File: config.mk
export PLATFORM = asap7
export DESIGN_NAME = regfile_vec_lanes
export DESIGN_NICKNAME = d
export VERILOG_FILES = /design/src/rtl/regfile_vec_pkg.sv /design/src/rtl/regfile_vec_lanes_clear_fsm.sv /design/src/rtl/regfile_vec_lanes.sv
export SDC_FILE = /design/constraint.sdc
export NUM_CORES = 2
export LEC_CHECK = 0
export BUFFER_PORTS_ARGS = -buffer_cell BUFx4_ASAP7_75t_R
export CORE_MARGIN = 1
export CORE_UTILIZATION = 57
export CORNER = BC
export CTS_CLUSTER_SIZE = 10
export DETAILED_ROUTE_END_ITERATION = 8
export PLACE_DENSITY = 0.9
export SLEW_MARGIN = 15
export SYNTH_ARGS = -nofsm -noshare
export SYNTH_HDL_FRONTEND = slang
export SYNTH_SLANG_ARGS = --single-unit
File: constraint.sdc
# times in ps, capacitances in fF
create_clock -name clk -period 170 [get_ports clk]
set_input_delay 17 -clock clk [delete_from_list [all_inputs] [get_ports clk]]
set_output_delay 17 -clock clk [all_outputs]
set_load 1 [all_outputs]
File: src/rtl/regfile_vec_pkg.sv
// -----------------------------------------------------------------------------
// regfile_vec_pkg
// Shared definitions for the parametrised vector register file:
//   - clr_state_e  : bulk-clear engine states (IDLE, CLEAR)
//   - DEF_*        : default parameter values for the register file
//   - addr_valid   : true when an address falls inside the vector window
//   - addr_index   : register index for an address inside the window
// Optional feature macro used by the register file: REGFILE_VEC_BYPASS_EN.
// -----------------------------------------------------------------------------
package regfile_vec_pkg;

    typedef enum logic [0:0] {
        IDLE  = 1'b0,
        CLEAR = 1'b1
    } clr_state_e;

    localparam int DEF_NUM_REGS = 16;
    localparam int DEF_LANES    = 4;
    localparam int DEF_LANE_W   = 32;
    localparam int DEF_ADDR_W   = 5;
    localparam int DEF_VEC_BASE = 16;

    function automatic logic addr_valid(input int unsigned addr,
                                        input int unsigned base,
                                        input int unsigned num);
        return (addr >= base) && (addr < (base + num));
    endfunction

    function automatic int unsigned addr_index(input int unsigned addr,
                                               input int unsigned base);
        return addr - base;
    endfunction

endpackage

File: src/rtl/regfile_vec_lanes_clear_fsm.sv
// -----------------------------------------------------------------------------
// regfile_vec_clear_fsm
// Bulk-clear sequencer. Once a request is accepted in IDLE, it walks every
// register index, one per cycle, then returns to IDLE. Requests arriving
// while a clear is running are dropped.
// Ports:
//   clk      in   clock
//   rst      in   synchronous active-low reset (aborts a running clear)
//   clr_req  in   request a bulk clear
//   busy     out  clear in progress (decoded from the state register)
//   clr_en   out  zero register clr_idx at the coming edge
//   clr_idx  out  register index being cleared this cycle
// -----------------------------------------------------------------------------
module regfile_vec_clear_fsm
    import regfile_vec_pkg::*;
#(
    parameter  int NUM_REGS = DEF_NUM_REGS,
    localparam int CNT_W    = $clog2(NUM_REGS)
) (
    input  logic             clk,
    input  logic             rst,
    input  logic             clr_req,
    output logic             busy,
    output logic             clr_en,
    output logic [CNT_W-1:0] clr_idx
);

    localparam logic [CNT_W-1:0] LAST_IDX = CNT_W'(NUM_REGS - 1);

    clr_state_e       state_q, state_d;
    logic [CNT_W-1:0] cnt_q, cnt_d;

    always_ff @(posedge clk) begin
        if (!rst) begin
            state_q <= IDLE;
            cnt_q   <= '0;
        end else begin
            state_q <= state_d;
            cnt_q   <= cnt_d;
        end
    end

    always_comb begin
        state_d = state_q;
        cnt_d   = cnt_q;
        case (state_q)
            IDLE: begin
                if (clr_req) begin
                    state_d = CLEAR;
                    cnt_d   = '0;
                end
            end
            CLEAR: begin
                if (cnt_q == LAST_IDX) begin
                    state_d = IDLE;
                    cnt_d   = '0;
                end else begin
                    cnt_d = cnt_q + CNT_W'(1);
                end
            end
            default: begin
                state_d = IDLE;
                cnt_d   = '0;
            end
        endcase
    end

    assign busy    = (state_q == CLEAR);
    assign clr_en  = (state_q == CLEAR);
    assign clr_idx = cnt_q;

endmodule

File: src/rtl/regfile_vec_lanes.sv
// -----------------------------------------------------------------------------
// regfile_vec_lanes
// Parametrised SIMD vector register file: two combinational read ports, one
// lane-masked write port, and a multi-cycle bulk-clear engine.
// Registers occupy addresses VEC_BASE .. VEC_BASE+NUM_REGS-1; anything else
// reads as zero and ignores writes.
// Ports:
//   clk         in   clock, all state updates on the rising edge
//   rst         in   synchronous active-low reset
//   vwe3        in   write enable
//   vwa3        in   write address
//   vwd3        in   write data, lane i = bits [i*LANE_W +: LANE_W]
//   vwm3        in   per-lane write mask, 1 = lane written
//   vra1, vra2  in   read addresses
//   vrd1, vrd2  out  read data
//   clr_req     in   request bulk clear of all registers
//   busy        out  clear in progress; port writes are dropped while high
// Optional feature: define REGFILE_VEC_BYPASS_EN to forward write-port lanes
// combinationally to a read port addressing the register being written.
// -----------------------------------------------------------------------------
module regfile_vec_lanes
    import regfile_vec_pkg::*;
#(
    parameter  int NUM_REGS = DEF_NUM_REGS,
    parameter  int LANES    = DEF_LANES,
    parameter  int LANE_W   = DEF_LANE_W,
    parameter  int ADDR_W   = DEF_ADDR_W,
    parameter  int VEC_BASE = DEF_VEC_BASE,
    localparam int VW       = LANES * LANE_W,
    localparam int IDX_W    = $clog2(NUM_REGS)
) (
    input  logic              clk,
    input  logic              rst,
    input  logic              vwe3,
    input  logic [ADDR_W-1:0] vwa3,
    input  logic [VW-1:0]     vwd3,
    input  logic [LANES-1:0]  vwm3,
    input  logic [ADDR_W-1:0] vra1,
    input  logic [ADDR_W-1:0] vra2,
    output logic [VW-1:0]     vrd1,
    output logic [VW-1:0]     vrd2,
    input  logic              clr_req,
    output logic              busy
);

    logic [VW-1:0]    regs_q [NUM_REGS];
    logic [VW-1:0]    regs_d [NUM_REGS];
    logic             clr_en;
    logic [IDX_W-1:0] clr_idx;

    logic             wr_valid, rd1_valid, rd2_valid;
    logic [IDX_W-1:0] wr_idx, rd1_idx, rd2_idx;

    regfile_vec_clear_fsm #(
        .NUM_REGS (NUM_REGS)
    ) u_clear_fsm (
        .clk     (clk),
        .rst     (rst),
        .clr_req (clr_req),
        .busy    (busy),
        .clr_en  (clr_en),
        .clr_idx (clr_idx)
    );

    assign wr_valid  = addr_valid(32'(vwa3), VEC_BASE, NUM_REGS);
    assign rd1_valid = addr_valid(32'(vra1), VEC_BASE, NUM_REGS);
    assign rd2_valid = addr_valid(32'(vra2), VEC_BASE, NUM_REGS);
    assign wr_idx    = IDX_W'(addr_index(32'(vwa3), VEC_BASE));
    assign rd1_idx   = IDX_W'(addr_index(32'(vra1), VEC_BASE));
    assign rd2_idx   = IDX_W'(addr_index(32'(vra2), VEC_BASE));

    // clr_en is high exactly while busy, so the clear takes priority and the
    // port write is dropped rather than queued.
    always_comb begin
        regs_d = regs_q;
        if (clr_en) begin
            regs_d[clr_idx] = '0;
        end else if (vwe3 && wr_valid) begin
            for (int i = 0; i < LANES; i++) begin
                if (vwm3[i]) begin
                    regs_d[wr_idx][i*LANE_W +: LANE_W] = vwd3[i*LANE_W +: LANE_W];
                end
            end
        end
    end

    always_ff @(posedge clk) begin
        if (!rst) begin
            for (int r = 0; r < NUM_REGS; r++) begin
                regs_q[r] <= '0;
            end
        end else begin
            regs_q <= regs_d;
        end
    end

`ifdef REGFILE_VEC_BYPASS_EN
    logic fwd_ok, fwd1, fwd2;
    assign fwd_ok = vwe3 && !busy && wr_valid;
    assign fwd1   = fwd_ok && (vra1 == vwa3);
    assign fwd2   = fwd_ok && (vra2 == vwa3);
`endif

    always_comb begin
        vrd1 = rd1_valid ? regs_q[rd1_idx] : '0;
        vrd2 = rd2_valid ? regs_q[rd2_idx] : '0;
`ifdef REGFILE_VEC_BYPASS_EN
        // Only masked lanes are forwarded; the rest still come from storage.
        for (int i = 0; i < LANES; i++) begin
            if (fwd1 && vwm3[i]) vrd1[i*LANE_W +: LANE_W] = vwd3[i*LANE_W +: LANE_W];
            if (fwd2 && vwm3[i]) vrd2[i*LANE_W +: LANE_W] = vwd3[i*LANE_W +: LANE_W];
        end
`endif
    end

endmodule

Yosys cells after proc, flatten, opt, wreduce, memory -nomap -nowiden:

Cells that the tools add are included.

* register bits after elaboration: 2053
* memories: 0
* RAM bits: 0
* input bits: 151
* logic and storage cells: 84
* memory bits (read-only): 0
* latch bits: 0

* multiply operators: 0
* $add $sub $neg: 4
* reductions and logical operators: 4
* shifts and indexed selects: 0
* magnitude comparators: 9
* equality and inequality tests: 2
* div/mod/pow operators: 0
* bitwise operators: 7
* multiplexer cells: 40

Operators by type and width (count)
* 2048-bit two-way mux: 12
* 2048-bit bitwise mux: 4
* 128-bit demux with 4-bit select: 5
* 2048-bit AND: 1
* 2048-bit inverter: 1
* 128-bit binary-select mux with 4-bit select: 2
* 128-bit two-way mux: 8
* 96-bit two-way mux: 1
* 64-bit two-way mux: 1
* 5-bit >= comparator (second input constant): 7
* 32-bit two-way mux: 1
* 4-bit inverter with 5-bit output: 4
* 4-bit by 1-bit subtractor with 4-bit output (second input constant): 3
* 5-bit by 1-bit less-than comparator with 1-bit output (second input constant): 2
* 4-bit two-way mux: 2
* 4-bit one-hot mux with 2 select lines: 1
* 4-bit by 1-bit adder with 4-bit output (second input constant): 1
* 4-bit equality test (second input constant): 1
* 1-bit logical AND: 3
* 1-bit two-way mux: 2
* 2-bit != test (second input constant): 1
* 1-bit one-hot mux with 2 select lines: 1
* 2-bit nonzero test: 1
* 1-bit inverter: 1

Logic depth before layout (Yosys ltp):

* depth after elaboration: 22
* depth in mapped cells: 8

Modules after synthesis:

From an unflattened synthesis, not the netlist that was laid out.

* cells, all modules: 11396
* area total of the unflattened synthesis: 1591.932 um^2

Modules (own cells, without submodules)
* regfile_vec_lanes: cells each 11366, area an instance 1588.287 um^2, instances 1
* regfile_vec_clear_fsm: cells each 30, area an instance 3.645 um^2, instances 1

Least setup slack after synthesis:

Ideal clock, no wire load.

* kind: register to register
* start point: register u_clear_fsm.state_q, in the netlist u_clear_fsm.busy
* end point: register regs_q[1439] in the netlist's numbering
* arrival: 177.3 ps
* stages on the path, launching flop included: 8
* required time: 157.9 ps
* library setup time: 12.1 ps
* path slack: -19.5 ps
* clock period less this slack: 189.5 ps
* cell sequence: DFFHQNx1 > BUFx6f > BUFx6f > OR4x1 > AO21x1 > NAND2x2 > BUFx12f > OAI22x1

* cells in the longest elaborated chain, start to end: 1
* elaborated cells on any way between the ends: 2

Ends and longest elaborated chain
* start, declared: RTL line regfile_vec_lanes_clear_fsm.sv:30 `clr_state_e state_q, state_d;`
* start signal, assigned: RTL line regfile_vec_lanes_clear_fsm.sv:38 `state_q <= state_d;`
* 2048-bit two-way mux / 2-bit nonzero test (equally long branches)
* end signal, assigned: RTL line regfile_vec_lanes.sv:93 `regs_q <= regs_d;`
* end, declared: RTL line regfile_vec_lanes.sv:46 `logic [VW-1:0] regs_q [NUM_REGS];`

Parallel ways exist; a longest one is shown, timed or not.
A chain may end at the register's enable or synchronous reset.

Worst setup path after layout:

* start point: input vra2[0]
* end point: output vrd2[109]

* cells in the longest elaborated chain, start to end: 6
* elaborated cells on any way between the ends: 7

Ends and longest elaborated chain
* start, declared: RTL line regfile_vec_lanes.sv:39 `input logic [ADDR_W-1:0] vra2,`
* 4-bit by 1-bit subtractor with 4-bit output: RTL line regfile_vec_pkg.sv:31 `return addr - base;`
* 4-bit inverter with 5-bit output (implied by the code): RTL line regfile_vec_lanes.sv:106 `vrd2 = rd2_valid ? regs_q[rd2_idx] : '0;`
* 128-bit binary-select mux with 4-bit select: RTL line regfile_vec_lanes.sv:106
* 128-bit two-way mux (implied by the code) (2 in a row): RTL line regfile_vec_lanes.sv:106
* 128-bit two-way mux (*): RTL line regfile_vec_lanes.sv:106
* end, declared: RTL line regfile_vec_lanes.sv:41 `output logic [VW-1:0] vrd2,`

Mark *: on every way between the ends. The rest lies on a longest branch, timed or not. The select of a mux whose other input is x is not followed.

==> flow_summary.json <==
{
  "numCtsBuffers": 227,
  "synth_top_area_share_pct": 37.4,
  "clkPwrFrac_pct": 48.8,
  "whs_ps": 8.07,
  "multi_input_area_um2": 878,
  "nets": 13700,
  "dr.pass1.iters": 8,
  "fin_crit_sh_pct": 175,
  "antennaDiodeCount": 0,
  "status": "finished, violations left",
  "syn2layout_area_growth_pct": 22.4,
  "ant_nets": 0,
  "drive_gt1_share_pct": 46.5,
  "hpwl_um": 35800,
  "h-tree-depth": 4,
  "async_flop_share_pct": 0,
  "port_buffers": 407,
  "grtUsageTotal_pct": 21.5,
  "start_util_pct": 57.1,
  "cp_max_fo": 45,
  "mostFrequentLayoutCell": "AO21x1",
  "layout_setup_ws_ps": -128,
  "crit_family": "buffers and inverters",
  "numPlacedInstances": 12800,
  "finalSetupTns_ps": -137564,
  "violations": "negative setup slack",
  "regArea_um2": 599,
  "report.final.slew_viol_count": 0,
  "cp.arrival_ps": 281,
  "power_switching_mw": 12.8,
  "syn_area_um2": 1600,
  "p_leak_nw": 1390,
  "min_path_type": "in2reg",
  "seq_area_frac_synth_pct": 37.4,
  "ys_warn_count": 1,
  "start_kind": "input pin",
  "synth-seq-cells": 2053,
  "num_io_pins": 408,
  "ir_drop_mv": 19.3,
  "die-area_um2": 3030,
  "finalClockSkew_ps": 8.39,
  "mostFrequentLayoutCells": "AO21x1, OAI22x1, DFFHQNx1, AND2x2, BUFx3",
  "p_int_mw": 40.4,
  "drt_first_iter_violations": 4792,
  "grt_pass1_wl_um": 80600,
  "holdPathStages": 7,
  "grt_pass1_vias": 127000,
  "n_fill_cell": 9771,
  "die_w_um": 55.0,
  "timing_worst_setup_path_type": "in2out",
  "avgSynthCellArea_um2": 0.143,
  "cp-end-kind": "output pin",
  "critical_path_cell_count": 8,
  "cts.sinks": 2053,
  "rr_worst_depth": 10,
  "crit_chain": "BUFx12 -> BUFx6f -> BUFx3 -> AND2x2 -> AO21x1 -> AO221x1 -> OAI22x1 -> BUFx4f",
  "max_cap_violations": 0,
  "clockBufferDepth": 4,
  "crit_buf_inv": 4,
  "core_area_um2": 2800,
  "slowest_stage": "BUFx3",
  "ys_types": 28,
  "p_comb_share_pct": 16.5,
  "worstPathRequired_ps": 153,
  "clk_pin_slew_ps": 10,
  "synth_nets": 11300,
  "wl_per_cell_um": 4.21,
  "final_cells": 14100,
  "drt-total-wl_um": 59500,
  "worstSkewPairLatency_ps": 103,
  "via_per_inst": 10.2,
  "cts-root-buf": "BUFx16f",
  "p_sw_share_pct": 24.0,
  "synthFlopType": "DFFHQNx1",
  "cts_tree": "built",
  "grt_max_degree": 65,
  "relSlewSlack_pct": 57.2,
  "power_density_nw_per_um2": 27100,
  "gp_congestion": 0.654,
  "fp.dieH_um": 55.0,
  "synth.largest_area_cell": "DFFHQNx1",
  "drc": 0,
  "layout_min_cycle_time_ps": 298,
  "finalSetupViolCount": 2305,
  "postSynthCellCount": 11200,
  "share_seq_of_total_power_pct": 34.7,
  "dr_total_vias": 144000,
  "fmax_mhz": 3360,
  "reg2reg_setup_slack_ps": -77,
  "finish.utilization_pct": 69.9,
  "synth_area_leaders": "DFFHQNx1, OAI22x1, AO21x1",
  "grt_remaining_overflow": 0,
  "rows": 196,
  "slowest_delay_ps": 37,
  "final-hold-violation-count": 0,
  "tightest_slew_ps": 137,
  "grt_setup_unrepaired": "yes"
}
## per-layer routing
metal	wire, µm	global-route usage [%]
M2	14200	42.7
M3	27900	43.2
M4	12800	10.1
M5	4330	9.32
M6	175	0.186
M7	197	0.367
## repair_timing
| action | 4_1_cts | 5_1_grt |
|---|---|---|
| setup endpoints to repair | 2305 | 2305 |
| hold endpoints to repair | 2053 | 0 |
| setup buffers | 203 | 121 |
| gates cloned | 20 | 37 |
| hold buffers | 751 | 0 |
| pin swaps | 391 | 274 |
| resized for setup | 396 | 197 |
## Yosys cell counts (4+ instances only)
master / n
OR3x1: 5
BUFx2: 688
INVx1: 16
AO22x1: 256
BUFx3: 288
AND2x2: 2059
DFFHQNx1: 2053
AO21x1: 2363
OR4x1: 14
AND4x1: 4
BUFx6f: 305
OR5x1: 20
AO21x2: 4
NAND2x2: 181
NAND2x1: 32
AND3x1: 9
AO222x2: 256
OAI22x1: 2304
AO221x1: 256
BUFx12f: 15
NOR2x1: 4
OA21x2: 9
BUFx4f: 23
## tightest hold or removal path, cell delays in order
cell and delay (ps):
BUFx2 10, BUFx4 18, INVx1 11, OA21x2 25, AO21x1 17, NAND2x2 15, OAI22x1 9
## logic make-up (layout without fill, tap and decap cells)
| kind of cell | count (synthesis) | after routing | share of synthesized area [%] |
|---|---|---|---|
| flops | 2053 | 2053 | 37.4 |
| xor+xnor | 2 | 2 | 0.0200 |
| buf+inv | 1343 | 3723 | 7.98 |
| compound gates | 5448 | 5451 | 41.2 |
| simple gates | 2328 | 2328 | 13.4 |
## power groups by stage
stage	sequential, mW	clock, mW	combinational, mW
2_1_floorplan	19.0	0	5.67
3_3_place_gp	19.0	0	7.62
3_5_place_dp	19.0	0	7.69
4_1_cts	18.5	25.5	8.31
5_1_grt	18.4	26.3	8.81
6_report	18.5	25.9	8.75
## path summary, 6_finish.rpt
check            endpoint        startpoint
max             vrd2[109]           vra2[0]
min           regs_q[817]           vwm3[1]
max reg2reg   regs_q[836]  u_clear_fsm.busy
min reg2reg  regs_q[1875]      regs_q[1875]
## final cells by class
cell class	count	area share, %
Timing Repair Buffer	3462	18.5
Clock buffer	228	4.99
Clock inverter	12	0.228
Sequential cell	2053	30.5
Inverter	21	0.0692
Tap cell	590	0.878
Multi-Input combinational cell	7781	44.8
## state kept, by name, summed over array words and instances, names as in the netlist
register / count
u_clear_fsm.clr_idx: 4
u_clear_fsm.busy: 1
regs_q: 2048
## through the flow
step | setup WS, ps | power [mW] | cell area [µm²]
floorplan | -19.3 | 24.6 | 1600
global placement | -95.4 | 26.6 | 1750
detailed placement | -95.8 | 26.7 | 1750
CTS | -127 | 52.3 | 1940
global route | -122 | 53.5 | 1960
finish | -128 | 53.2 | 1960
Note: power is estimated with default switching activity, not from simulation.
